**config.mk**
```make
export PLATFORM = asap7
export DESIGN_NAME = quad_step_gen
export DESIGN_NICKNAME = d
export VERILOG_FILES = /design/src/rtl/rotary_pkg.sv /design/src/rtl/cycle_timer.sv /design/src/rtl/quad_step_gen.sv
export SDC_FILE = /design/constraint.sdc
export NUM_CORES = 1
export LEC_CHECK = 0
export BUFFER_PORTS_ARGS = -buffer_cell BUFx3_ASAP7_75t_R
export CORE_MARGIN = 3
export CORE_UTILIZATION = 60
export CORNER = BC
export CTS_CLUSTER_SIZE = 12
export DETAILED_ROUTE_END_ITERATION = 16
export MAX_ROUTING_LAYER = M5
export PLACE_DENSITY = 0.81
export SLEW_MARGIN = 10
export SYNTH_ARGS = -nofsm -noshare
export SYNTH_HDL_FRONTEND = slang
export SYNTH_SLANG_ARGS = --single-unit
```
**constraint.sdc**
```tcl
# times in ps, capacitances in fF
create_clock -name aclk -period 480 [get_ports aclk]
set_input_delay 24 -clock aclk [delete_from_list [all_inputs] [get_ports aclk]]
set_output_delay 24 -clock aclk [all_outputs]
set_load 10 [all_outputs]
```
**src/rtl/rotary_pkg.sv**
```systemverilog
// Shared rotary-encoder definitions: FSM encoding, Gray tables and the step request payload.
// Also used by the quadrature decoder so both ends agree on phase order.
package rotary_pkg;

   localparam int unsigned PHASE_IDX_W = 2;

   typedef logic [PHASE_IDX_W-1:0] phase_idx_t;

   // Quadrature level packed as {a, b}
   typedef logic [1:0] quad_t;

   localparam quad_t GRAY_IDLE = 2'b00;

   typedef enum logic [1:0] {
      ST_IDLE   = 2'd0,
      ST_EDGE   = 2'd1,
      ST_BOUNCE = 2'd2,
      ST_HOLD   = 2'd3
   } rot_state_e;

   typedef struct packed {
      logic dir_cw;
      logic bounce;
   } step_req_t;

   // Target level after phase idx: CW 10,11,01,00 ; CCW 01,11,10,00
   function automatic quad_t gray_code(input logic dir_cw, input phase_idx_t idx);
      quad_t code;
      unique case (idx)
         2'd0:    code = dir_cw ? 2'b10 : 2'b01;
         2'd1:    code = 2'b11;
         2'd2:    code = dir_cw ? 2'b01 : 2'b10;
         default: code = GRAY_IDLE;
      endcase
      return code;
   endfunction

endpackage

```
**src/rtl/cycle_timer.sv**
```systemverilog
// Loadable down-counter; expire_c marks the N-th cycle after a load of N,
// near_c the cycle just before it.
module cycle_timer #(
   parameter int unsigned W = 8
) (
   input  logic         aclk,
   input  logic         reset,
   input  logic         load_i,
   input  logic [W-1:0] load_val_i,
   output logic         expire_c,
   output logic         near_c
);

   logic [W-1:0] cnt_q, cnt_d;

   always_ff @(posedge aclk or posedge reset) begin
      if (reset) cnt_q <= '0;
      else       cnt_q <= cnt_d;
   end

   always_comb begin
      cnt_d = cnt_q;
      if (load_i)              cnt_d = load_val_i;
      else if (cnt_q != W'(0)) cnt_d = cnt_q - W'(1);
   end

   assign expire_c = (cnt_q == W'(1));
   assign near_c   = (cnt_q == W'(2));

endmodule

```
**src/rtl/quad_step_gen.sv**
```systemverilog
// Encoder emulator: each accepted step plays one full Gray cycle on a_out/b_out,
// optionally with contact bounce after every edge, and tracks a wrapping position.
module quad_step_gen
   import rotary_pkg::*;
#(
   parameter int unsigned PHASE_CYCLES  = 1000,
   parameter int unsigned BOUNCE_CYCLES = 100,
   parameter int unsigned BOUNCE_TOGGLE = 2,
   parameter int unsigned POS_W         = 16
) (
   input  logic             aclk,
   input  logic             reset,
   input  logic             step_valid,
   input  logic             step_dir,
   input  logic             bounce_en,
   output logic             step_ready,
   output logic             a_out,
   output logic             b_out,
   output logic             busy,
   output logic [POS_W-1:0] position
);

   localparam int unsigned TMAX = (PHASE_CYCLES > BOUNCE_CYCLES) ? PHASE_CYCLES : BOUNCE_CYCLES;
   localparam int unsigned TW   = $clog2(TMAX + 1);

   rot_state_e       state_q, state_d;
   step_req_t        req_q, req_d;
   phase_idx_t       phase_q, phase_d;
   quad_t            ab_q, ab_d;
   logic [POS_W-1:0] pos_q, pos_d;
   logic             ready_q, ready_d;
   logic             busy_q, busy_d;

   logic             ph_load, ph_exp, ph_near;
   logic [TW-1:0]    ph_val;
   logic             tg_load, tg_exp, tg_near_unused;
   quad_t            tgt, mov;

   // Phase timer paces BOUNCE and HOLD; toggle timer paces bounce flips
   cycle_timer #(.W(TW)) u_phase_tmr (
      .aclk       (aclk),
      .reset      (reset),
      .load_i     (ph_load),
      .load_val_i (ph_val),
      .expire_c   (ph_exp),
      .near_c     (ph_near)
   );

   cycle_timer #(.W(TW)) u_toggle_tmr (
      .aclk       (aclk),
      .reset      (reset),
      .load_i     (tg_load),
      .load_val_i (TW'(BOUNCE_TOGGLE)),
      .expire_c   (tg_exp),
      .near_c     (tg_near_unused)
   );

   always_ff @(posedge aclk or posedge reset) begin
      if (reset) begin
         state_q <= ST_IDLE;
         req_q   <= '0;
         phase_q <= '0;
         ab_q    <= GRAY_IDLE;
         pos_q   <= '0;
         ready_q <= 1'b1;
         busy_q  <= 1'b0;
      end else begin
         state_q <= state_d;
         req_q   <= req_d;
         phase_q <= phase_d;
         ab_q    <= ab_d;
         pos_q   <= pos_d;
         ready_q <= ready_d;
         busy_q  <= busy_d;
      end
   end

   always_comb begin
      state_d = state_q;
      req_d   = req_q;
      phase_d = phase_q;
      ab_d    = ab_q;
      pos_d   = pos_q;
      ready_d = ready_q;
      ph_load = 1'b0;
      ph_val  = TW'(PHASE_CYCLES);
      tg_load = 1'b0;

      // Only the bit that moves in this phase may bounce
      tgt = gray_code(req_q.dir_cw, phase_q);
      mov = tgt ^ gray_code(req_q.dir_cw, phase_idx_t'(phase_q - PHASE_IDX_W'(1)));

      unique case (state_q)
         ST_IDLE: begin
            if (step_valid) begin
               req_d   = '{dir_cw: step_dir, bounce: bounce_en};
               phase_d = '0;
               ab_d    = gray_code(step_dir, '0);
               tg_load = 1'b1;
               ready_d = 1'b0;
               state_d = ST_EDGE;
            end
         end
         ST_EDGE: begin
            ph_load = 1'b1;
            if (req_q.bounce) begin
               ph_val  = TW'(BOUNCE_CYCLES);
               tg_load = tg_exp;
               if (tg_exp) ab_d = ab_q ^ mov;
               state_d = ST_BOUNCE;
            end else begin
               state_d = ST_HOLD;
            end
         end
         ST_BOUNCE: begin
            tg_load = tg_exp;
            if (ph_exp) begin
               ph_load = 1'b1;
               state_d = ST_HOLD;
            end else if (ph_near) begin
               ab_d = tgt;
            end else if (tg_exp) begin
               ab_d = ab_q ^ mov;
            end
         end
         ST_HOLD: begin
            if (ph_exp) begin
               if (phase_q == PHASE_IDX_W'(3)) begin
                  pos_d   = req_q.dir_cw ? pos_q + POS_W'(1) : pos_q - POS_W'(1);
                  ready_d = 1'b1;
                  state_d = ST_IDLE;
               end else begin
                  phase_d = phase_idx_t'(phase_q + PHASE_IDX_W'(1));
                  ab_d    = gray_code(req_q.dir_cw, phase_idx_t'(phase_q + PHASE_IDX_W'(1)));
                  tg_load = 1'b1;
                  state_d = ST_EDGE;
               end
            end
         end
         default: state_d = ST_IDLE;
      endcase

      busy_d = ~ready_d;
   end

   assign step_ready = ready_q;
   assign busy       = busy_q;
   assign a_out      = ab_q[1];
   assign b_out      = ab_q[0];
   assign position   = pos_q;

endmodule
```
**asap7_excerpts/config.mk**
```make
# Some lines of asap7/config.mk
# The design's config.mk overrides what is set with ?=.
export DONT_USE_CELLS          = *x1p*_ASAP7* *xp*_ASAP7*
export DONT_USE_CELLS          += SDF* ICG*
export PLACE_DENSITY ?= 0.60
export MIN_ROUTING_LAYER       ?= M2
export MIN_CLK_ROUTING_LAYER   ?= M4
export MAX_ROUTING_LAYER       ?= M7
```
**asap7_excerpts/tech.lef**
```lef
# Some lines of asap7/lef/asap7_tech_1x_201209.lef
LAYER M2
  TYPE ROUTING ;
  DIRECTION HORIZONTAL ;
  WIDTH 0.018 ;
  PITCH 0.045 0.036 ;
END M2
LAYER M3
  TYPE ROUTING ;
  DIRECTION VERTICAL ;
  PITCH 0.036 ;
  WIDTH 0.018 ;
END M3
LAYER M4
  TYPE ROUTING ;
  DIRECTION HORIZONTAL ;
  PITCH 0.048 ;
  WIDTH 0.024 ;
END M4
LAYER M5
  TYPE ROUTING ;
  DIRECTION VERTICAL ;
  PITCH 0.048 ;
  WIDTH 0.024 ;
END M5
LAYER M6
  TYPE ROUTING ;
  DIRECTION HORIZONTAL ;
  PITCH 0.064 ;
  WIDTH 0.032 ;
END M6
LAYER M7
  TYPE ROUTING ;
  DIRECTION VERTICAL ;
  PITCH 0.064 ;
  WIDTH 0.032 ;
  TYPE ROUTING ;
  DIRECTION VERTICAL ;
END M7
# Some lines of asap7/lef/asap7sc7p5t_28_R_1x_220121a.lef
SITE asap7sc7p5t
  CLASS CORE ;
  SIZE 0.054 BY 0.270 ;
END asap7sc7p5t
```
**asap7_excerpts/setRC.tcl**
```tcl
# Some lines of asap7/setRC.tcl
# Resistance in kohm and capacitance in fF, per um of wire. Final timing uses extracted values instead.
set_layer_rc -layer M2 -resistance 4.62311E-02 -capacitance 1.84542E-01
set_layer_rc -layer M3 -resistance 3.63251E-02 -capacitance 1.53955E-01
set_layer_rc -layer M4 -resistance 2.03083E-02 -capacitance 1.89434E-01
set_layer_rc -layer M5 -resistance 1.93005E-02 -capacitance 1.71593E-01
set_layer_rc -layer M6 -resistance 1.18619E-02 -capacitance 1.76146E-01
set_layer_rc -layer M7 -resistance 1.25311E-02 -capacitance 1.47030E-01
set_wire_rc -signal -resistance 3.23151E-02 -capacitance 1.73323E-01
set_wire_rc -clock -resistance 5.13971E-02 -capacitance 1.44549E-01
```
**asap7_excerpts/cells.lib**
```liberty
/* An excerpt, not the whole library; the values are those that the flow read. Cells: for some kinds
   of gate, the type with the most total area after synthesis of the first run. Some cells of the
   worst setup path after layout of the first run are included. Some of that path's arcs have their
   delay table, in full. Of an arc's conditions, only those that set its delay on the path are kept.
   Units and nominal conditions, the same in each file, are given once. Other cells, attributes and
   tables are omitted. */
/* asap7/lib/NLDM/asap7sc7p5t_INVBUF_RVT_FF_nldm_220122.lib.gz */
library (asap7sc7p5t_INVBUF_RVT_FF_nldm_211120) {
  delay_model : table_lookup;
  capacitive_load_unit (1,ff);
  leakage_power_unit : "1pW";
  time_unit : "1ps";
  voltage_unit : "1V";
  input_threshold_pct_fall : 50;
  input_threshold_pct_rise : 50;
  nom_temperature : 0;
  nom_voltage : 0.77;
  output_threshold_pct_fall : 50;
  output_threshold_pct_rise : 50;
  slew_lower_threshold_pct_fall : 10;
  slew_lower_threshold_pct_rise : 10;
  slew_upper_threshold_pct_fall : 90;
  slew_upper_threshold_pct_rise : 90;
  operating_conditions (PVT_0P77V_0C) {
    process : 1;
    temperature : 0;
    voltage : 0.77;
  }
  lu_table_template (delay_template_7x7_x1) {
    variable_1 : input_net_transition;
    variable_2 : total_output_net_capacitance;
  }
  cell (INVx1_ASAP7_75t_R) {
    area : 0.04374;
    pin (Y) {
      direction : output;
      function : "!A";
      max_capacitance : 46.08;
      timing () {
        related_pin : "A";
        timing_sense : negative_unate;
        timing_type : combinational;
        cell_fall (delay_template_7x7_x1) {
          index_1 ("5, 10, 20, 40, 80, 160, 320");
          index_2 ("0.72, 1.44, 2.88, 5.76, 11.52, 23.04, 46.08");
          values ( \
            "4.69356, 6.37879, 9.72935, 16.3992, 29.7051, 56.2699, 109.458", \
            "5.91043, 7.93671, 11.3697, 17.9746, 31.2557, 57.8164, 110.967", \
            "7.4414, 10.1602, 14.3589, 21.2492, 34.4354, 61.0358, 114.182", \
            "9.35102, 13.0167, 18.6943, 27.2499, 40.9069, 67.4718, 120.526", \
            "11.6061, 16.525, 24.021, 35.6269, 53.035, 80.1167, 133.667", \
            "14.0438, 20.6049, 30.6629, 45.8437, 69.4384, 104.651, 159.314", \
            "15.9662, 24.7547, 38.2493, 58.9832, 90.5531, 137.12, 207.424" \
          );
        }
      }
    }
    pin (A) {
      direction : input;
      capacitance : 0.683716;
    }
  }
}
/* asap7/lib/NLDM/asap7sc7p5t_SIMPLE_RVT_FF_nldm_211120.lib.gz */
library (asap7sc7p5t_SIMPLE_RVT_FF_nldm_250407) {
  lu_table_template (delay_template_7x7) {
    variable_1 : input_net_transition;
    variable_2 : total_output_net_capacitance;
  }
  cell (AND3x1_ASAP7_75t_R) {
    area : 0.08748;
    cell_leakage_power : 64.4823;
    leakage_power () {
      value : 64.4823;
    }
    pin (Y) {
      direction : output;
      function : "(A * B * C)";
      max_capacitance : 46.08;
    }
    pin (A) {
      direction : input;
      capacitance : 0.653322;
    }
    pin (B) {
      direction : input;
      capacitance : 0.612447;
    }
    pin (C) {
      direction : input;
      capacitance : 0.645417;
    }
  }
  cell (XNOR2x1_ASAP7_75t_R) {
    area : 0.17496;
    pin (Y) {
      direction : output;
      function : "(A * B) + (!A * !B)";
      max_capacitance : 46.08;
      timing () {
        related_pin : "B";
        timing_sense : positive_unate;
        timing_type : combinational;
        when : "A";
        cell_rise (delay_template_7x7) {
          index_1 ("5, 10, 20, 40, 80, 160, 320");
          index_2 ("0.72, 1.44, 2.88, 5.76, 11.52, 23.04, 46.08");
          values ( \
            "14.3222, 15.7682, 18.2231, 22.494, 30.3464, 45.5787, 75.8628", \
            "15.2475, 16.6891, 19.1478, 23.4367, 31.2991, 46.5346, 76.8268", \
            "16.9695, 18.4264, 20.9045, 25.2026, 33.086, 48.3294, 78.6228", \
            "19.5197, 21.0044, 23.5344, 27.9265, 35.9312, 51.2158, 81.4997", \
            "23.2016, 24.7284, 27.3424, 31.7906, 39.8175, 55.2088, 85.5677", \
            "27.9449, 29.6063, 32.3423, 36.9622, 45.0867, 60.4646, 90.863", \
            "33.4665, 35.3585, 38.4442, 43.3694, 51.7756, 67.3256, 97.8166" \
          );
        }
      }
    }
    pin (A) {
      direction : input;
      capacitance : 1.68122;
    }
    pin (B) {
      direction : input;
      capacitance : 1.69924;
    }
  }
  cell (XNOR2x2_ASAP7_75t_R) {
    area : 0.16038;
    cell_leakage_power : 154.365;
    leakage_power () {
      value : 154.365;
    }
    pin (Y) {
      direction : output;
      function : "(A * B) + (!A * !B)";
      max_capacitance : 92.16;
    }
    pin (A) {
      direction : input;
      capacitance : 1.08224;
    }
    pin (B) {
      direction : input;
      capacitance : 1.01434;
    }
  }
}
/* asap7/lib/NLDM/asap7sc7p5t_SEQ_RVT_FF_nldm_220123.lib */
library (asap7sc7p5t_SEQ_RVT_FF_nldm_220123) {
  cell (DFFASRHQNx1_ASAP7_75t_R) {
    area : 0.37908;
    leakage_power () {
      value : 190.671;
    }
    pin (QN) {
      direction : output;
      function : "IQN";
      max_capacitance : 46.08;
    }
    pin (CLK) {
      direction : input;
      capacitance : 0.503152;
    }
    pin (D) {
      direction : input;
      capacitance : 0.623429;
    }
    pin (RESETN) {
      direction : input;
      capacitance : 0.802909;
    }
    pin (SETN) {
      direction : input;
      capacitance : 1.16446;
    }
    ff (IQN,IQNN) {
      clear : "!SETN";
      clocked_on : "CLK";
      next_state : "!D";
      preset : "!RESETN";
    }
  }
}
```
### Word level (Yosys, flattened, before mapping)

Cells that the tools add are included.

| storage, ports and cells | value |
|---|---|
| register bits | 46 |
| logic and storage cells | 94 |
| output and inout bits | 20 |

| cells by class | value |
|---|---|
| add/sub/neg operators | 6 |
| eq/ne operators | 19 |
| bitwise logic cells | 3 |
| mux-type cells | 42 |
| reduce and logical (&&, ||, !) cells | 14 |

Operator list:

| operator | number |
|---|---|
| $mux 10 | 6 |
| $mux 2 | 16 |
| $eq 10x1->1 const B | 2 |
| $reduce_bool 10->1 | 2 |
| $sub 10x1->10 const B | 2 |
| $pmux 2 s3 | 3 |
| $add 16x1->16 const B | 1 |
| $mux 16 | 1 |
| $pmux 2 s4 | 2 |
| $sub 16x1->16 const B | 1 |
| $eq 2x2->1 const B | 6 |
| $ne 2x2->1 const B | 6 |
| $eq 10x2->1 const B | 1 |
| $mux 1 | 10 |
| $eq 2x1->1 const B | 4 |
| $logic_not 2->1 | 4 |
| $reduce_and 3->1 | 2 |
| $reduce_bool 2->1 | 3 |
| $reduce_and 5->1 | 1 |
| $pmux 1 s2 | 2 |
| $pmux 1 s4 | 1 |
| $pmux 2 s2 | 1 |
| $reduce_and 4->1 | 1 |
| $xor 2x2->2 | 2 |
| 4 further kinds | 4 |

### Longest topological paths before layout

Gate-level depths: netlist of the first run.

| logic depth | value |
|---|---|
| depth in word-level cells | 9 |
| depth in mapped cells | 10 |
| mapped depth without buffers | 8 |

### By module

A second synthesis of the first run with hierarchy kept.

| second synthesis, totals | value |
|---|---|
| cell total of the unflattened synthesis | 400 |
| area total of the unflattened synthesis | 52.124 um^2 |

Modules (own cells, without submodules):

| module | area each (um^2) | instances | seq. area each (um^2) | cells each |
|---|---|---|---|---|
| quad_step_gen | 32.499 | 1 | 9.856 | 252 |
| cycle_timer | 9.812 | 2 | 3.791 | 74 |

### Least setup slack after synthesis of the first run

Ideal clock, no wire load.

| timing | value |
|---|---|
| kind | flip-flop to flip-flop |
| start | reg req_q[1] in the netlist's numbering |
| end | reg pos_q[10] (netlist: position[10]) |
| cell stages (with the launch flop) | 11 |
| library setup time | 15.6 ps |
| data arrival time | 226.3 ps |
| buffers on the path | 2 |
| period minus slack after synthesis | 241.9 ps |
| required time | 464.4 ps |
| slack | 238.1 ps |
| cell sequence | DFFASRHQNx1 -> BUFx3 -> INVx1 -> BUFx6f -> FAx1 -> INVx1 -> OR4x1 -> OR4x1 -> INVx1 -> OA21x2 -> XNOR2x1 |

| on the way | value |
|---|---|
| longest elaborated chain between the ends | 1 |

RTL lines:

| element | line | source |
|---|---|---|
| start: declaration | quad_step_gen.sv:27 | `step_req_t req_q, req_d;` |
| start signal: assignment | quad_step_gen.sv:69 | `req_q <= req_d;` |
| $mux 16 | quad_step_gen.sv:129 | `pos_d = req_q.dir_cw ? pos_q + POS_W'(1) : pos_q - POS_W'(1);` |
| end signal: assignment | quad_step_gen.sv:72 | `pos_q <= pos_d;` |
| end: declaration | quad_step_gen.sv:30 | `logic [POS_W-1:0] pos_q, pos_d;` |

Every way passes these cells.
A chain may end at the register's enable or synchronous reset.

### Worst setup path after layout of the first run

| timing | value |
|---|---|
| start | reg req_q[1] in the netlist's numbering |
| end | reg pos_q[14] (netlist: position[14]) |

The elaborated chain is that of the path after synthesis.

### Use of the excerpt's cells after synthesis of the first run

Instances and area:

| cell type | number | area (um^2) |
|---|---|---|
| DFFASRHQNx1 | 46 | 17.438 |
| XNOR2x2 | 22 | 3.528 |
| AND3x1 | 25 | 2.187 |
| INVx1 | 44 | 1.925 |
| XNOR2x1 | 4 | 0.700 |
| types not in the excerpt (33) | 207 | 21.360 |
| all cells | 348 | 47.137 |

### Slew, load and delay along the final worst setup path of the first run

Loads are pin plus wire capacitance. Wire resistance can move a delay away from a plain table lookup.

| launch | value |
|---|---|
| kind | flip-flop to flip-flop |
| clock arrival at the launching flip-flop | 42.5 ps |

Arc by arc:

| cell type | arc | edge in and out | input wire delay (ps) | input transition (ps) | fanout | output load (fF) | cell delay (ps) |
|---|---|---|---|---|---|---|---|
| DFFASRHQNx1 | CLK -> QN | rise -> rise | 0.0 | 35.7 | 1 | 0.84 | 44.9 |
| BUFx3 | A -> Y | rise -> rise | 0.1 | 14.0 | 36 | 31.21 | 33.7 |
| INVx1 | A -> Y | rise -> fall | 16.0 | 86.5 | 11 | 10.44 | 50.4 |
| FAx1 | CI -> CON | fall -> rise | 0.6 | 73.3 | 2 | 1.89 | 37.8 |
| INVx1 | A -> Y | rise -> fall | 0.1 | 50.4 | 5 | 3.68 | 22.6 |
| OR4x1 | B -> Y | fall -> fall | 0.2 | 29.8 | 4 | 4.43 | 40.5 |
| OAI21x1 | B -> Y | fall -> rise | 0.4 | 30.3 | 3 | 3.29 | 14.8 |
| AND4x1 | B -> Y | rise -> rise | 0.3 | 25.9 | 1 | 0.72 | 24.1 |
| AO21x1 | B -> Y | rise -> rise | 0.1 | 11.2 | 1 | 1.92 | 15.4 |
| XNOR2x1 | B -> Y | rise -> rise | 0.3 | 14.9 | 1 | 0.76 | 16.2 |

| at the end point | value |
|---|---|
| data arrival time | 360.9 ps |
| required time | 512.3 ps |
| slack | 151.5 ps |

==> results.tsv, run 1 <==
stage	metric	value	unit
clocking	CTS tree	done	
synthesis	post-synthesis sequential area ratio	36.99	%
sta	final hold vios	0	
critical_path	Crit path top cell by count	INVx1	
synthesis	Cells after Synth	348	
floorplanning	Core Rows	31	
floorplanning	io pins	25	
synthesis	Synth Cell Area	47.14	sq um
route	Vias/cell	7.253	
sta	Slew Limit Headroom	46.91	%
power	Peak VDD IR	0.002533	V
sta	Max Clock Skew	5.576	ps
synthesis	most frequent cell after synthesis	DFFASRHQNx1	
critical_path	CP required	512	ps
synthesis	Ys Warns	1	
sta	setup violators final	0	
synthesis	Yosys top cell by area	DFFASRHQNx1	
sta	RSZ-0062 raised after global routing	no	
hold_path	min-delay src	bounce_en	
critical_path	r2r setup slk	151	ps
place	gpl congestion	0.6327	
clocking	H-tree depth	2	
critical_path	Largest stage delay, worst path	50	ps
route	wire length on M3	435	um
critical_path	Worst EP arrival	361	ps
floorplanning	Die Footprint	220.9	sq um
finish	final core utilization	70.59	%
power	leakage	28.98	nW
synthesis	synth unique cells	38	
global_route	first-pass GRT wire length	1.493	mm
place	IO Port Bufs	24	
critical_path	CP max FO	36	
synthesis	Yosys reg bits	46	
clocking	Max clock buf depth	2	
sta	total negative slack	0	ps
clocking	clk root buf	BUFx2	
floorplanning	Core Region	73.67	sq um
sta	fin. max-slew vios	0	
critical_path	R2R depth	9	
finish	fraction of layout instances using a drive strength above 1	26.89	%
place	Final HPWL DP	677.1	um
finish	ant diodes	0	
route	DRC	0	
global_route	largest net degree at the start of global routing	37	
place	DP Worst Slack	167.4	ps
clocking	Setup Buffers After CTS	0	
job	max-cap violations	0	
finish	Final nets	414	
status	status	complete, no violations	
critical_path	worst-path cell chain	BUFx3, INVx1, FAx1, INVx1, OR4x1, OAI21x1, AND4x1, AO21x1, XNOR2x1	
sta	minimum clock period	328.5	ps
clocking	Clock Sinks	46	
route	drt total wl	891	um
route	initial DRC count	110	
global_route	vias in the first global route	3068	
synthesis	post-synth top area share	36.99	%
synthesis	Avg Inst Size Synth	0.1355	sq um
clocking	CTS Buf Count	5	
synthesis	synth top area cells	DFFASRHQNx1 (37%), XNOR2x2 (7.5%), AND3x1 (4.6%)	
route	Vias	3416	
synthesis	Primary FF master, synth	DFFASRHQNx1	
hold_path	Endpoint, Worst Hold	req_q[0]	
route	Avg WL per Cell	1.892	um
critical_path	element type at the critical path end	flop	
clocking	Resized cells post-CTS	0	
sta	Worst-Margin Slew	169.9	ps
critical_path	Critical Path Start Type	flop	
synthesis	Commonest cells post-synth	DFFASRHQNx1 (46), INVx1 (44), AND3x1 (25)	
synthesis	asr flop ratio synth	100.0	%
hold_path	Hold Path Cell Cnt	3	
critical_path	Setup CP Type	reg2reg	
global_route	Total Routing Usage GR	6.338	%
route	drt first pass iters	3	
clocking	Post-CTS Hold Buffers	2	
hold_path	worst min-delay path class	in2reg	
sta	Final period util	68.44	%
critical_path	worst r2r src	req_q[1]	
critical_path	Critical-path top delay cell	INVx1	
sta	final setup margin	151.5	ps
clocking	Reg clk slew, reported paths	36	ps
critical_path	R2R Path End	position[14]	
finish	Area Growth Syn to Fin	10.33	%
route	DR WL M4	105	um
route	remaining antenna violation count after routing	0	
route	wl on M2	340	um
floorplanning	starting density of the core	63.98	%
clocking	Clock Latency Late Sink	43	ps
floorplanning	die height	14.86	um
global_route	Overflow after GRT	0	
floorplanning	Die X	14.86	um
sta	FMAX	3044	MHz
power	Power Density	9117	nW/um^2
==> cells by family after synthesis <==
family | count (synthesis) | share of synthesized area, %
other | 1 | 0.09279
buffers and inverters | 64 | 8.259
adder cells (fa/ha/maj) | 1 | 0.4330
flip-flops | 46 | 36.99
AO/OA/AOI/OAI | 73 | 17.04
AND/OR/NAND/NOR | 134 | 27.19
XOR/XNOR | 29 | 9.991
==> power by group <==
part / internal, W / switching [W]
sequential: 0.000139 / 0.0000423
combinational: 0.000110 / 0.000110
clock: 0.0000196 / 0.0000529
==> how the worst max path moves through the flow <==
stage	slack, ps	cells past startpoint	end	start
global placement	175	9	position[14]	req_q[1]
detailed placement	167	9	position[14]	req_q[1]
CTS	164	9	position[14]	req_q[1]
floorplan	238	10	position[10]	req_q[1]
global route	150	9	position[14]	req_q[1]
finish	151	9	position[14]	req_q[1]
==> per-layer routing <==
| metal | vias to the layer above | share of wire, % | track usage, % |
|---|---|---|---|
| M2 | 1899 | 38 | 11.41 |
| M5 | 0 | 1.0 | 0.6385 |
| M1 | 1277 | - | - |
| M6 | 0 | 0 | - |
| M7 | - | 0 | - |
| M4 | 18 | 12 | 1.817 |
| M3 | 222 | 49 | 9.658 |
==> cells in the final DEF (no fill, tap or decap), drive strengths merged, types with 3 or more instances in the layout <==
| cell type | netlist | final |
|---|---|---|
| OR3 | 6 | 6 |
| OA211 | 4 | 4 |
| OAI21 | 5 | 5 |
| TIEHI | 1 | 46 |
| OR5 | 8 | 8 |
| AO22 | 5 | 5 |
| XNOR2 | 26 | 26 |
| AND2 | 13 | 13 |
| AOI22 | 4 | 4 |
| AO21 | 20 | 20 |
| OA21 | 21 | 21 |
| AND5 | 8 | 8 |
| AND3 | 26 | 26 |
| OR4 | 10 | 10 |
| INV | 44 | 47 |
| OR2 | 4 | 4 |
| NOR2 | 17 | 17 |
| XOR2 | 3 | 3 |
| NAND2 | 23 | 23 |
| DFFASRHQN | 46 | 46 |
| BUF | 20 | 33 |
| AND4 | 16 | 16 |
| AOI21 | 7 | 7 |
==> final cells by class <==
cell class / instances / area (sq um)
Clock buffer: 5 / 0.3645
Clock inverter: 3 / 0.2770
Fill cell: 403 / 21.67
Inverter: 44 / 1.925
Multi-Input combinational cell: 237 / 25.76
Sequential cell: 46 / 17.44
Tap cell: 62 / 1.808
Tie cell: 46 / 2.012
Timing Repair Buffer: 28 / 2.420
==> sequential cells by signal, indices dropped and copies added, names as in the netlist <==
signal	flops
ab_q	2
busy	1
phase_q	2
position	16
req_q	2
state_q	2
step_ready	1
u_phase_tmr.cnt_q	10
u_toggle_tmr.cnt_q	10
==> stage by stage <==
stage / cell area (sq um) / cells / power, W / hold slack (ps)
2_1_floorplan: 49.11 / 393 / 0.0003848 / 28.88
3_3_place_gp: 51.22 / 461 / 0.0004006 / 39.42
3_5_place_dp: 51.22 / 461 / 0.0004034 / 40.46
4_1_cts: 52.01 / 471 / 0.0004750 / 2.936
5_1_grt: 52.01 / 471 / 0.0004921 / 0.9952
6_report: 52.01 / 471 / 0.0004742 / 3.946
==> critical path: cells and delay by family, from the launching register on <==
| kind | cells | cell delay (ps) |
|---|---|---|
| flops | 1 | 45 |
| buf+inv | 3 | 107 |
| compound gates | 2 | 30 |
| xor+xnor | 1 | 16 |
| fa+ha+maj | 1 | 38 |
| simple gates | 2 | 65 |
Power figures use the tool's default switching activity.
==> run 2, diff against run 1 <==
clock period = 310 ps   (was 480 ps; I/O delays follow)
==> run 2 against run 1 <==
  * Register-to-register slack worse by 87 ps
  * Non-clock buffer count is 3 higher
  * Setup slack worse by 87 ps
  * Clock skew is 0.71 ps lower
  * Sequential share of layout area is 0.26 points lower
  * Routed wire length is 2.1% lower
  * Fmax is 34% higher
  * Count of clock-buffer cells in the layout is 2 higher
  * Die area stayed put
  * Critical path type unchanged
  * Critical endpoint unchanged
  * Largest cell class unchanged
==> results.tsv, run 2 (synthesis gave the netlist of run 1 again) <==
stage	metric	value	unit	change
floorplanning	Die X	14.86	um	unchanged
status	status	complete, no violations		
critical_path	CP required	338	ps	-174 ps
sta	Worst-Margin Slew	149.0	ps	-20.83 ps
sta	RSZ-0062 raised after global routing	no		
route	initial DRC count	69		-37%
route	wl on M2	319	um	-6.2%
clocking	H-tree depth	2		unchanged
global_route	first-pass GRT wire length	1.419	mm	-5.0%
route	Avg WL per Cell	1.840	um	-2.8%
place	Final HPWL DP	661.7	um	-2.3%
place	DP Cell Count	462		+0.22%
place	IO Port Bufs	24		unchanged
route	Vias	3363		-1.6%
sta	Slew Limit Headroom	53.42	%	+6.5 points
floorplanning	die height	14.86	um	unchanged
sta	fin. max-slew vios	0		unchanged
finish	Cell Count, Final, Fillers Out	474		+0.64%
critical_path	CP Capture Point	position[14]		
sta	Max Clock Skew	4.870	ps	-0.7061 ps
critical_path	Worst EP arrival	274	ps	-87 ps
power	total power	0.0007524	W	+59%
hold_path	worst min-delay path class	in2async		
critical_path	CP Launch Point	position[1]		
sta	final hold vios	0		unchanged
critical_path	CP max FO	7		-81%
place	gpl congestion	0.6366		+0.62%
clocking	Clock Latency Late Sink	42	ps	about the same
clocking	Max clock buf depth	2		unchanged
power	Peak VDD IR	0.004049	V	+60%
finish	final core utilization	71.15	%	+0.55 points
critical_path	R2R depth	7		-2
critical_path	element type at the critical path end	flop		
global_route	Overflow after GRT	0		unchanged
sta	FMAX	4071	MHz	+34%
finish	Final nets	417		+0.72%
power	Power Density	14350	nW/um^2	+57%
global_route	largest net degree at the start of global routing	36		-2.7%
power	leakage	29.31	nW	+1.1%
critical_path	worst r2r src	position[1]		
sta	total negative slack	0	ps	unchanged
route	DRC	0		unchanged
sta	setup violators final	0		unchanged
finish	Area Growth Syn to Fin	11.20	%	
finish	FF/Latch Area	17.44	sq um	unchanged
route	Vias/cell	7.095		-2.2%
finish	number of flip-flops in the largest register	16		unchanged
finish	Multi-input gate area	25.76	sq um	unchanged
floorplanning	Core Rows	31		unchanged
critical_path	R2R Path End	position[14]		
route	drt total wl	872	um	-2.1%
floorplanning	Core Region	73.67	sq um	unchanged
critical_path	r2r setup slk	64	ps	-87 ps
clocking	clk root buf	BUFx2		
clocking	CTS tree	done		
finish	layout filler cell count	403		unchanged
clocking	Reg clk slew, reported paths	33	ps	-3 ps
route	drt first pass iters	4		+1
critical_path	Setup CP Type	reg2reg		
global_route	Total Routing Usage GR	6.104	%	-0.23 points
critical_path	Critical Path Start Type	flop		
sta	minimum clock period	245.6	ps	-82.91 ps
global_route	vias in the first global route	2952		-3.8%
finish	ant diodes	0		unchanged
finish	fraction of layout instances using a drive strength above 1	27.43	%	+0.53 points
clocking	CTS Buf Count	5		unchanged
finish	most frequent cells in the layout	DFFASRHQNx1 (46), TIEHIx1 (46), INVx1 (44)		
clocking	Clock Sinks	46		unchanged
sta	Final period util	79.23	%	+11 points
route	remaining antenna violation count after routing	0		unchanged
route	DR WL M4	108	um	+2.9%
floorplanning	io pins	25		unchanged
floorplanning	Die Footprint	220.9	sq um	unchanged
clocking	Setup Buffers After CTS	0		unchanged
floorplanning	starting density of the core	63.98	%	unchanged
job	max-cap violations	0		unchanged
route	wire length on M3	431	um	-0.92%
[run 2: what timing repair did]
item                                   in CTS  in global routing
setup endpoints to repair                   0                  0
hold buffers                                4                  0
gates resized for setup                     0                  0
endpoints found under the hold margin       2                  0
[run 2: routing by layer]
layer	vias to the layer above	share of wire, %	GRT usage (%)
M6	0	0	-
M1	1284	-	-
M7	-	0	-
M3	230	49	9.208
M5	0	1.5	0.6385
M4	21	12	1.817
M2	1828	37	11.02
[run 2: power by group]
group / internal, W / switching, W / total [W] / leakage, nW
logic: 0.000171 / 0.000172 / 0.000343 / 23.8
clock network: 0.0000541 / 0.0000751 / 0.000129 / 0.603
registers: 0.000215 / 0.0000652 / 0.000280 / 4.94
total: 0.000440 / 0.000312 / 0.000752 / 29.3
[run 2: cell type report]
type	instances	share of cell area (%)
Timing Repair Buffer	31	5.063
Clock inverter	1	0.1947
Sequential cell	46	33.27
Tie cell	46	3.839
Tap cell	62	3.449
Inverter	44	3.672
Clock buffer	7	1.363
Multi-Input combinational cell	237	49.15
[run 2: worst max-delay path, cell delays in order (launching register included)]
cell	delay, ps
DFFASRHQNx1	66
FAx1	33
INVx1	21
OR4x1	40
OAI21x1	15
AND4x1	24
AO21x1	15
XNOR2x1	16
[run 2: worst min path at each step]
stage	cells past startpoint	slack, ps	end
after floorplan	1	20	req_q[1]
after global placement	2	31	req_q[0]
after detailed placement	2	32	req_q[0]
after CTS	4	2	ab_q[1]
after global routing	4	2	ab_q[1]
final	2	0.5	position[14]
[run 2: per-stage QoR]
stage               hold WS (ps)  worst slack, ps  cell area (sq um)
CTS                        2.382            66.19              52.42
floorplan                  20.38            68.08              49.11
detailed placement         31.53            71.27              51.31
global route               1.687            55.58              52.42
global placement           31.28            76.14              51.31
finish                    0.4838            64.38              52.42
==> run 3, diff against run 2 <==
ABC_AREA = 1   (was unset)
CORE_UTILIZATION = 56   (was 60)
PLACE_DENSITY = 0.79   (was 0.81)
clock period = 215 ps   (was 310 ps; I/O delays follow)
==> run 3 against run 2 <==
  * Design area increased by 22%
  * Via count increased by 11%
  * Worst hold slack improved by 4.8 ps
  * Non-clock buffer count increased by 36
  * The flow now finishes with violations (setup timing)
  * Count of clock-buffer cells in the layout decreased by 2
  * Core utilization decreased by 2.1 points
  * Critical path type unchanged
==> results.tsv, run 3 <==
stage	metric	value	unit	change
finish	layout filler cell count	511		+27%
sta	Max Clock Skew	5.095	ps	+0.2250 ps
route	remaining antenna violation count after routing	0		unchanged
synthesis	Commonest cells post-synth	INVx1 (65), NOR2x1 (49), NAND2x1 (48)		
sta	Final period util	101.6	%	+22 points
finish	final core utilization	69.08	%	-2.1 points
sta	RSZ-0062 raised after global routing	yes		
synthesis	main combinational cell family by area after synthesis	simple AND/OR/NAND/NOR gates		
status	status	finished with violations		
synthesis	post-synthesis sequential area ratio	32.42	%	-4.6 points
finish	Cell Count, Final, Fillers Out	601		+27%
global_route	Overflow after GRT	0		unchanged
clocking	clk root buf	BUFx2		
sta	total negative slack	-14.57	ps	-14.57 ps
global_route	Total Routing Usage GR	6.344	%	+0.24 points
clocking	Max clock buf depth	2		unchanged
sta	Worst Hold Slack	5.284	ps	+4.800 ps
sta	Worst-Margin Slew	108.5	ps	-40.58 ps
floorplanning	starting density of the core	58.23	%	-5.7 points
synthesis	post-synthesis xor/xnor area fraction	13.31	%	+3.3 points
global_route	largest net degree at the start of global routing	22		-39%
floorplanning	Core Rows	35		+13%
finish	FF/Latch Area	17.44	sq um	unchanged
synthesis	most frequent cell after synthesis	INVx1		
clocking	Clock Latency Late Sink	45	ps	+3 ps
synthesis	simple-gate share of the synthesized area	26.92	%	-0.27 points
critical_path	Critical-path top delay cell	DFFASRHQNx1		
synthesis	fraction of the mapped netlist area in adder cells	0.3795	%	-0.054 points
finish	Multi-input gate area	32.21	sq um	+25%
critical_path	Setup CP Type	reg2reg		
sta	fin. max-slew vios	0		unchanged
synthesis	Synth Cell Area	53.79	sq um	+14%
floorplanning	Die X	15.80	um	+6.3%
sta	final hold vios	0		unchanged
sta	Slew Limit Headroom	66.10	%	+13 points
critical_path	R2R depth	10		+3
critical_path	worst-path cell chain	BUFx10, BUFx4f, XOR2x1, NOR2x1, NAND2x1, INVx1, AOI21x1, NAND2x1, XOR2x1, OAI21x1		
synthesis	Primary FF master, synth	DFFASRHQNx1		
synthesis	Compound-Gate Fraction of Synth Area	19.06	%	+2.0 points
critical_path	Critical Path Start Type	flop		
global_route	vias in the first global route	3476		+18%
synthesis	Ys Warns	1		unchanged
job	max-cap violations	0		unchanged
critical_path	CP max FO	11		+4
critical_path	R2R Path End	position[15]		
hold_path	Endpoint, Worst Hold	busy		
finish	commonest non-fill, non-tap cell in the layout	INVx1		
critical_path	worst r2r src	req_q[1]		
route	Avg WL per Cell	1.669	um	-9.3%
synthesis	post-synth top area share	32.42	%	-4.6 points
finish	fraction of layout instances using a drive strength above 1	31.83	%	+4.4 points
synthesis	Avg Inst Size Synth	0.1284	sq um	-5.2%
critical_path	CP top delay family	buffers and inverters		
floorplanning	Core Region	92.36	sq um	+25%
power	leakage	38.98	nW	+33%
synthesis	synth top area cells	DFFASRHQNx1 (32%), XOR2x2 (8.1%), NOR2x1 (8.0%)		
place	DP Worst Slack	-0.6613	ps	-71.93 ps
floorplanning	Die Footprint	249.6	sq um	+13%
route	DRC	0		unchanged
critical_path	Worst EP arrival	253	ps	-21 ps
clocking	CTS tree	done		
clocking	Clock Sinks	46		unchanged
hold_path	Hold Path Cell Cnt	3		
critical_path	element type at the critical path end	flop		
place	gpl congestion	0.6186		-2.8%
route	Vias	3723		+11%
finish	Area Growth Syn to Fin	18.62	%	
clocking	Reg clk slew, reported paths	40	ps	+7 ps
sta	FMAX	4577	MHz	+12%
floorplanning	io pins	25		unchanged
critical_path	critical path buffer and inverter count	3		+2
sta	setup violators final	5		+5
hold_path	worst min-delay path class	in2reg		
critical_path	WP depth	10		+3
synthesis	Yosys reg bits	46		unchanged
synthesis	asr flop ratio synth	100.0	%	unchanged
critical_path	Largest stage delay, worst path	52	ps	-14 ps
route	Vias/cell	6.195		-13%
place	IO Port Bufs	24		unchanged
synthesis	Yosys top cell by area	DFFASRHQNx1		
floorplanning	die height	15.80	um	+6.3%
critical_path	r2r setup slk	-3	ps	-68 ps
power	Power Density	27410	nW/um^2	+91%
place	Final HPWL DP	799	um	+21%
global_route	first-pass GRT wire length	1.639	mm	+16%
status	failing checks	setup timing		
sta	minimum clock period	218.5	ps	-27.13 ps
synthesis	Cells after Synth	419		+20%
clocking	H-tree depth	2		unchanged
route	initial DRC count	72		+4.3%
finish	Final nets	536		+29%
clocking	CTS Buf Count	5		unchanged
power	Peak VDD IR	0.009077	V	+120%
synthesis	synth unique cells	33		-13%
critical_path	CP required	249	ps	-89 ps
place	DP Cell Count	579		+25%
hold_path	min-delay src	step_valid		
sta	final setup margin	-3.486	ps	-67.87 ps
route	drt total wl	1.003	mm	+15%
finish	most frequent cells in the layout	INVx1 (65), BUFx3 (54), NAND2x1 (48)		
route	drt first pass iters	4		unchanged
finish	number of flip-flops in the largest register	16		unchanged
finish	ant diodes	0		unchanged
-- run 3: changes by cell type after synthesis, moves of 13 or more --
cell,delta
AND4x1,-14
AOI21x1,+13
INVx1,+21
NAND2x1,+25
NOR2x1,+32
OAI21x1,+18
XOR2x2,+24
-- run 3: worst max path at each step --
stage / startpoint / end / slack [ps]
2_1_floorplan: req_q[1] / position[14] / -2
3_3_place_gp: req_q[1] / position[15] / 4
3_5_place_dp: req_q[1] / position[15] / -0.7
4_1_cts: req_q[1] / position[13] / -4
5_1_grt: req_q[1] / position[13] / -12
6_report: req_q[1] / position[15] / -3
-- run 3: timing repair --
| action | CTS | global route |
|---|---|---|
| pin swaps | 0 | 2 |
| setup endpoints to repair | 7 | 12 |
| hold endpoints to repair | 16 | 0 |
| gates resized for setup | 3 | 1 |
| cloned | 0 | 1 |
| setup buffers | 0 | 5 |
| hold buffers | 8 | 0 |
-- run 3: worst register-to-register path, stage by stage (launching register included) --
cell,delay [ps]
DFFASRHQNx1,52
BUFx10,24
BUFx4f,20
XOR2x1,22
NOR2x1,17
NAND2x1,17
INVx1,11
AOI21x1,10
NAND2x1,9
XOR2x1,19
OAI21x1,9
-- run 3: cell families (layout without fill, tap and decap cells) --
kind of cell / count (synthesis) / in the layout
AO/OA/AOI/OAI: 97 / 97
flip-flops: 46 / 46
adder cells (fa/ha/maj): 1 / 1
other: 1 / 46
AND/OR/NAND/NOR: 153 / 153
XOR/XNOR: 44 / 44
buffers and inverters: 77 / 144
-- run 3: cell type report --
class | count | share of cell area (%)
Clock buffer | 5 | 0.5713
Clock inverter | 3 | 0.8684
Inverter | 69 | 4.959
Multi-Input combinational cell | 295 | 50.48
Sequential cell | 46 | 27.33
Tap cell | 70 | 3.199
Tie cell | 46 | 3.154
Timing Repair Buffer | 67 | 9.438
-- run 3: per-layer routing --
metal	GRT usage [%]	vias to the layer above	share of wire [%]	routed length (um)
M7	-	-	0	0
M6	-	0	0	0
M5	0.6730	0	1.3	13
M4	1.625	16	9.4	94
M3	9.742	171	48	485
M2	11.52	2061	41	409
M1	-	1475	-	-
-- run 3: stage by stage --
| step | total power [W] | area (sq um) |
|---|---|---|
| 5_1_grt | 0.001812 | 63.80 |
| 6_report | 0.001749 | 63.80 |
| 3_5_place_dp | 0.001551 | 61.56 |
| 3_3_place_gp | 0.001540 | 61.56 |
| 2_1_floorplan | 0.001433 | 55.81 |
| 4_1_cts | 0.001743 | 63.20 |
-- run 3: power by group --
part           switching, W  internal (W)  total, W
clock              0.000131     0.0000478  0.000179
sequential        0.0000784      0.000395  0.000473
combinational      0.000545      0.000551   0.00110
total              0.000755      0.000994   0.00175
